### config.mk
export PLATFORM = asap7
export DESIGN_NAME = divider_group10
export DESIGN_NICKNAME = d
export VERILOG_FILES = /design/src/rtl/divider_group10.sv
export SDC_FILE = /design/constraint.sdc
export NUM_CORES = 1
export LEC_CHECK = 0
export BUFFER_PORTS_ARGS = -buffer_cell BUFx4_ASAP7_75t_R
export CORE_ASPECT_RATIO = 1.25
export CORE_UTILIZATION = 60
export CORNER = TC
export CTS_CLUSTER_SIZE = 24
export DETAILED_ROUTE_END_ITERATION = 8
export PLACE_DENSITY_LB_ADDON = 0.2
export RECOVER_POWER = 100
export REMOVE_ABC_BUFFERS = 1
export SYNTH_ARGS = -nofsm -noshare
export SYNTH_HDL_FRONTEND = slang
export SYNTH_SLANG_ARGS = --single-unit
### constraint.sdc
# times in ps, capacitances in fF
create_clock -name clk -period 800 [get_ports clk]
set_input_delay 120 -clock clk [delete_from_list [all_inputs] [get_ports clk]]
set_output_delay 120 -clock clk [all_outputs]
set_load 5 [all_outputs]
### src/rtl/divider_group10.sv
// divider_group10 - sequential unsigned 16/8 restoring divider, one
// shift-subtract step per clock under a small controller FSM.
//
// Ports:
//   clk    : the only clock, rising edge
//   rst    : synchronous, active-high reset
//   go     : level-sampled start request (a new run needs go low, then high)
//   sw1    : 16-bit dividend, latched when a run starts
//   sw2    : 8-bit divisor, latched when a run starts
//   Q, R   : registered quotient / remainder, updated only on entry to DONE
//   over   : result valid, high while in DONE
//   err    : divide-by-zero or quotient overflow (Q = R = 8'hFF)
//   state  : FSM state code for debug
//
// Build option: define SIGNED_DIV_EN to treat sw1/sw2 as two's complement.
// Division then runs on magnitudes, with a sign fix in FIX, and truncates
// toward zero.
//
// state | meaning
// ------+--------------------------------------------------------
// IDLE  | waiting for go, operands latched on the go edge
// LOAD  | operand pre-processing (magnitudes in signed build)
// CHECK | divide-by-zero / overflow test, seed partial remainder
// ITER  | 8 restoring shift-subtract steps
// FIX   | publish quotient and remainder (sign-corrected if signed)
// DONE  | result valid, wait for go low
module divider_group10 (
   input  logic        clk,
   input  logic        rst,
   input  logic        go,
   input  logic [15:0] sw1,
   input  logic [7:0]  sw2,
   output logic [7:0]  Q,
   output logic [7:0]  R,
   output logic        over,
   output logic        err,
   output logic [2:0]  state
);

   localparam logic [2:0] S_IDLE  = 3'd0;
   localparam logic [2:0] S_LOAD  = 3'd1;
   localparam logic [2:0] S_CHECK = 3'd2;
   localparam logic [2:0] S_ITER  = 3'd3;
   localparam logic [2:0] S_FIX   = 3'd4;
   localparam logic [2:0] S_DONE  = 3'd5;

   logic [15:0] d;
   logic [7:0]  v;
   logic [8:0]  p;
   logic [7:0]  s;
   logic [3:0]  cnt;

   logic [8:0]  shifted;
   logic [8:0]  trial;
   logic        take;
   logic        ovf;
   logic [7:0]  q_fix;
   logic [7:0]  r_fix;

   // P stays below V throughout the iteration, so a 9-bit compare is an
   // exact stand-in for the sign of the trial subtraction.
   assign shifted = {p[7:0], s[7]};
   assign trial   = shifted - {1'b0, v};
   assign take    = (shifted >= {1'b0, v});

   assign over = (state == S_DONE);

`ifdef SIGNED_DIV_EN
   logic        neg_d;
   logic        neg_v;
   logic [16:0] lim;

   // Quotient magnitude may reach 128 only when the result is negative.
   // d >= 128*v (or 129*v) is the exact test for quotient > 127 (or 128).
   always_comb begin
      lim = {2'b00, v, 7'b0000000};
      if (neg_d ^ neg_v)
         lim = {2'b00, v, 7'b0000000} + {9'b0, v};
      ovf = ({1'b0, d} >= lim);
   end

   assign q_fix = (neg_d ^ neg_v) ? (~s + 8'd1) : s;
   assign r_fix = neg_d ? (~p[7:0] + 8'd1) : p[7:0];
`else
   // Upper dividend byte >= divisor means the quotient needs 9+ bits.
   assign ovf   = (d[15:8] >= v);
   assign q_fix = s;
   assign r_fix = p[7:0];
`endif

   always_ff @(posedge clk) begin
      if (rst) begin
         state <= S_IDLE;
         d     <= '0;
         v     <= '0;
         p     <= '0;
         s     <= '0;
         cnt   <= '0;
         Q     <= '0;
         R     <= '0;
         err   <= 1'b0;
`ifdef SIGNED_DIV_EN
         neg_d <= 1'b0;
         neg_v <= 1'b0;
`endif
      end else begin
         case (state)
            S_IDLE: begin
               if (go) begin
                  d     <= sw1;
                  v     <= sw2;
                  state <= S_LOAD;
               end
            end
            S_LOAD: begin
`ifdef SIGNED_DIV_EN
               neg_d <= d[15];
               neg_v <= v[7];
               d     <= d[15] ? (~d + 16'd1) : d;
               v     <= v[7] ? (~v + 8'd1) : v;
`endif
               state <= S_CHECK;
            end
            S_CHECK: begin
               if ((v == 8'd0) || ovf) begin
                  Q     <= 8'hFF;
                  R     <= 8'hFF;
                  err   <= 1'b1;
                  state <= S_DONE;
               end else begin
                  p     <= {1'b0, d[15:8]};
                  s     <= d[7:0];
                  cnt   <= 4'd0;
                  state <= S_ITER;
               end
            end
            S_ITER: begin
               p     <= take ? trial : shifted;
               s     <= {s[6:0], take};
               cnt   <= cnt + 4'd1;
               if (cnt == 4'd7)
                  state <= S_FIX;
            end
            S_FIX: begin
               Q     <= q_fix;
               R     <= r_fix;
               err   <= 1'b0;
               state <= S_DONE;
            end
            S_DONE: begin
               if (!go)
                  state <= S_IDLE;
            end
            default: state <= S_IDLE;
         endcase
      end
   end

endmodule

==> qor.csv, run 1 <==
metric;value;unit
Synth area leaders;DFFHQNx1 36%, OA211x2 9.4%, AOI221x1 7.8%;
YS warnings;1;
Routed M2 length;332;um
TritonCTS Sinks;64;
initial drt markers;150;
Routed WL;944;um
Netlist cell types;37;
largest net degree at the start of global routing;37;
Max clock buf depth;2;
DR vias;3556;
final setup vio count;0;
post-synth top area share;35.86;%
Crit-path slowest cell;DFFHQNx1;
status;finished clean;
Tightest Pin Transition;272.6;ps
Arrival @ worst endpoint;304;ps
RSZ-0062 raised after global routing;no;
Detailed Routing Iterations Pass 1;4;
Antenna Diode Count;0;
most common cell after layout, fill and taps aside;DFFHQNx1;
DR WL M3;503;um
slew margin rel.;14.81;%
first-pass GRT wire length;1562;um
Clk Latency, worst-skew pair;66;ps
Hold Crit Class;reg -> reg;
Setup Fix Bufs, Post-CTS;0;
max incr delay on CP;100;ps
DIE AREA;128.2;um2
Starting Density;61.39;%
min Tclk post-route;423.5;ps
Placed Cells;470;
Setup crit end kind;output port;
CTS Buf Count;9;
DRC;0;
Final nets;433;
Routed Antenna Nets;0;
required time of the critical path;680;ps
die extent in y;12.41;um
Total GRT Usage;9.480;%
Critical Path Start;state[0];
worst vdd ir;2580;uV
core area;84.77;um2
global route overflow;0;
Cells after Synth;374;
Pwr Density;9948;mW/mm2
Non-Filler Instances;486;
worst r2r dst;d[4];
Leak;48.87;nW
# IOs;48;
CTS tree;done;
Post-DP HPWL;685.6;um
post-CTS sizing;0;
R2R depth;4;
CP Class;reg -> out;
CTS H-tree depth;3;
Peak Freq;2361;MHz
DR WL M4;82;um
most frequent cells in the layout;64 x DFFHQNx1, 46 x BUFx4, 45 x INVx1;
Fin Setup TNS;0;ps
R2R setup slack;409;ps
row cnt;38;
startpoint types;flip-flop;
fin crit share;52.94;%
Die X;10.33;um
detail-routed net length per standard cell;1.942;um
crit-path max FO;11;
clock root buffer;BUFx2;
Max Cap Viol;0;
CTS Hold Bufs;0;
RR Startpoint;state[0];
Final Hold Viols;0;
Max Clock Skew;5.866;ps
GPL Wtd Cong;0.5573;
Slew Limit Fails;0;
crit-path cells;INVx1 > AND3x1 > BUFx4;
PortBufs;47;
Critical Path End;over;
vias in the first global route;3412;
Avg Vias per Cell;7.317;
FF+latch count, synth;64;
register area share after synthesis;35.86;%
fillcell total;447;
clock transition at the registers of the reported paths;37;ps
share of layout cells above drive strength 1;40.00;%
area leader, netlist;DFFHQNx1;
Synth-to-Final Area Change;12.50;%
Mapped Area;52.04;um2
Mean Syn Cell Area;0.1391;um2
[report_power, final]
group	total, mW	switching, mW	internal [mW]
Clock	0.0749	0.0382	0.0367
Combinational	0.320	0.162	0.158
Sequential	0.187	0.0355	0.152
[cell type report]
type	count	area, um2	area share [%]
multi-input combinational	238	29.06	49.64
sequential	64	18.66	31.88
timing repair buffer	47	4.768	8.144
tap	76	2.216	3.786
inverter	45	1.968	3.362
clock buffer	12	1.502	2.565
clock inverter	4	0.3645	0.6227
[cells in the mapped netlist, drive strengths merged]
cell type and instances:
OA222 2, OR4 3, XNOR2 13, XOR2 2
INV 45, AO21 23, OA21 9, OR3 13
DFFHQN 64, AO33 1, NOR3 2, NAND2 22
FA 1, NOR2 9, AND2 10, AND3 12
AO211 3, AO221 4, AO31 1, AOI221 20
AO22 5, AOI22 1, AOI21 7, OA31 4
AOI211 9, OAI21 6, OA211 42, OR2 14
BUF 27
[worst min-delay path by stage]
stage | cells after the start | end | slack, ps | start
detailed placement | 1 | Q[1] | 58 | Q[1]
floorplan | 1 | Q[0] | 55 | Q[0]
finish | 1 | Q[1] | 57 | Q[1]
global placement | 1 | Q[0] | 58 | Q[0]
CTS | 1 | Q[1] | 57 | Q[1]
global route | 1 | Q[1] | 59 | Q[1]
[through the flow]
step | cell area, um2 | util (%) | worst slack, ps | power (mW) | hold WS, ps
after CTS | 58.64 | 69.18 | 375.7 | 0.5837 | 57.48
final | 58.54 | 69.06 | 376.5 | 0.5823 | 56.77
after floorplan | 49.76 | - | 437.4 | 0.4551 | 54.72
after global placement | 56.77 | 66.98 | 418.8 | 0.5090 | 57.74
after detailed placement | 56.77 | 66.98 | 415.8 | 0.5126 | 58.41
after global routing | 58.54 | 69.06 | 363.3 | 0.6028 | 58.93
[critical path, delay by kind of cell, from the launching register on]
family        cells  cell delay (ps)
flops             1              100
buf+inv           2               97
simple gates      1               39
[state kept, by name (all words and copies together) (netlist names)]
signal / cells
state: 3
cnt: 4
p: 8
v: 8
Q: 8
d: 16
R: 8
q_fix: 8
err: 1
[cells by family (layout without fill, tap and decap cells)]
| group | after synthesis | after routing | share of synthesized area, % |
|---|---|---|---|
| AND/OR/NAND/NOR | 85 | 85 | 14.93 |
| flip-flops | 64 | 64 | 35.86 |
| adder cells (fa/ha/maj) | 1 | 1 | 0.3923 |
| XOR/XNOR | 15 | 15 | 4.707 |
| buffers and inverters | 72 | 108 | 8.182 |
| AO/OA/AOI/OAI | 137 | 137 | 35.92 |
[routing by layer]
metal | vias to the layer above | share of wire [%] | global-route usage [%]
M7 | - | 0 | 0
M6 | 0 | 0 | 0
M3 | 185 | 53 | 21.15
M5 | 0 | 2.8 | 3.650
M2 | 1939 | 35 | 18.32
M4 | 33 | 8.7 | 2.825
M1 | 1399 | - | -
Power figures use the tool's default switching activity.
==> inputs of run 2 (changes only) <==
CORE_UTILIZATION = 59   (was 60)
clock period = 396 ps   (was 800 ps; I/O delays follow)
==> run 2 against run 1 <==
  * Wire length is 2.3% higher
  * Via count is 0.67% higher
  * Worst setup slack worse by 340 ps
  * Non-clock buffer count increased by 9
  * Clock-buffer cell count increased by 3
  * Power up 110%
  * Global-route usage grew 0.14 points
  * Core utilization increased by 0.48 points
  * Hold slack worse by 29 ps
==> qor.csv, run 2 (same netlist as run 1, synthesis figures left out) <==
metric;value;unit
P_sw;0.4745;mW
CP Class;reg -> reg;
Peak Freq;2793;MHz
CTS Buf Count;9;
Worst Slack Setup Final;38.02;ps
FF+latch area;18.66;um2
first-pass GRT wire length;1598;um
clock root buffer;BUFx2;
Setup crit end kind;flip-flop;
post-CTS sizing;0;
vias in the first global route;3469;
Pwr Density;20270;mW/mm2
DR WL M3;522;um
Antenna Diode Count;0;
Fin Setup TNS;0;ps
# IOs;48;
max reg flops;16;
Total GRT Usage;9.618;%
clock transition at the registers of the reported paths;34;ps
Starting Density;60.59;%
TritonCTS Sinks;64;
required time of the critical path;444;ps
Post-DP HPWL;720.2;um
final setup vio count;0;
Hold Crit Class;in -> reg;
fin crit share;90.40;%
Placement Setup Slack;49.58;ps
DR vias;3580;
CTS H-tree depth;3;
Max Clock Skew;5.556;ps
Avg Vias per Cell;7.232;
Clk Latency, worst-skew pair;65;ps
multi-input logic area;29.09;um2
fillcell total;454;
status;finished clean;
Leak;50.71;nW
Arrival @ worst endpoint;406;ps
Synth-to-Final Area Change;14.77;%
Finished Core Util;69.54;%
Final Hold Viols;0;
Final nets;442;
crit-path max FO;4;
Largest Register;d;
global route overflow;0;
Slew Limit Fails;0;
Die X;10.40;um
Routed Antenna Nets;0;
P_int;0.7359;mW
Switching Fraction;39.20;%
GPL Wtd Cong;0.5359;
Max clock buf depth;2;
row cnt;38;
Routed M2 length;347;um
Detailed Routing Iterations Pass 1;3;
Max Cap Viol;0;
DR WL M4;69;um
CTS tree;done;
share of layout cells above drive strength 1;41.05;%
Sequential Power Share;31.2;%
Logic pwr share;54.3;%
CTS Hold Bufs;0;
Clk pwr share;14.6;%
Tightest Pin Transition;143.7;ps
DRC;0;
Hold Slack;28.08;ps
initial drt markers;72;
RSZ-0062 raised after global routing;no;
largest net degree at the start of global routing;36;
DIE AREA;130.0;um2
min Tclk post-route;358.0;ps
startpoint types;flip-flop;
slew margin rel.;55.10;%
worst vdd ir;5473;uV
Routed WL;966;um
detail-routed net length per standard cell;1.952;um
Setup Fix Bufs, Post-CTS;0;
core area;85.88;um2
most frequent cells in the layout;64 x DFFHQNx1, 47 x BUFx4, 45 x INVx1;
Max Used Layer;M5;
R2R setup slack;38;ps
most common cell after layout, fill and taps aside;DFFHQNx1;
PortBufs;47;
die extent in y;12.50;um
==> run 2: worst max-delay path, cell delays in order, from the launching register on <==
cell      delay [ps]
DFFHQNx1          68
INVx1             25
AND2x2            28
FAx1              33
OR2x2             31
AO221x1           32
AO21x1            28
AO31x2            24
XNOR2x2           34
OR2x2             23
AOI221x1          15
==> run 2: worst paths after layout <==
kind | startpoint | endpoint | depth (start not counted)
setup / recovery | v[0] | p[6] | 10
hold / removal | sw1[14] | d[14] | 2
setup reg to reg | v[0] | p[6] | 10
hold reg to reg | Q[1] | Q[1] | 1
==> run 2: power by group through the flow <==
stage	sequential [mW]	combinational (mW)	clock (mW)
4_1_cts	0.377	0.662	0.176
3_5_place_dp	0.387	0.660	0
5_1_grt	0.383	0.685	0.184
2_1_floorplan	0.377	0.542	0
6_report	0.377	0.657	0.176
3_3_place_gp	0.386	0.654	0
==> run 2: cell type report <==
cell class	count	share of cell area [%]
clock buffers	15	3.638
clock inverters	1	0.1221
inverters	45	3.296
flip-flops and latches	64	31.25
multi-input cells	238	48.71
well taps	76	3.711
repair buffers	56	9.277
==> run 2: layer usage <==
layer | global-route usage [%] | vias to the layer above
M7 | 0 | -
M1 | - | 1419
M2 | 19.15 | 1956
M3 | 21.24 | 179
M6 | 0 | 0
M4 | 2.810 | 26
M5 | 3.307 | 0
==> run 2: stage by stage <==
step | cell area, um2 | instances | total power [mW]
4_1_cts | 59.87 | 495 | 1.216
3_5_place_dp | 57.62 | 479 | 1.047
2_1_floorplan | 49.76 | 347 | 0.9194
3_3_place_gp | 57.62 | 479 | 1.040
5_1_grt | 59.72 | 495 | 1.251
6_report | 59.72 | 495 | 1.210
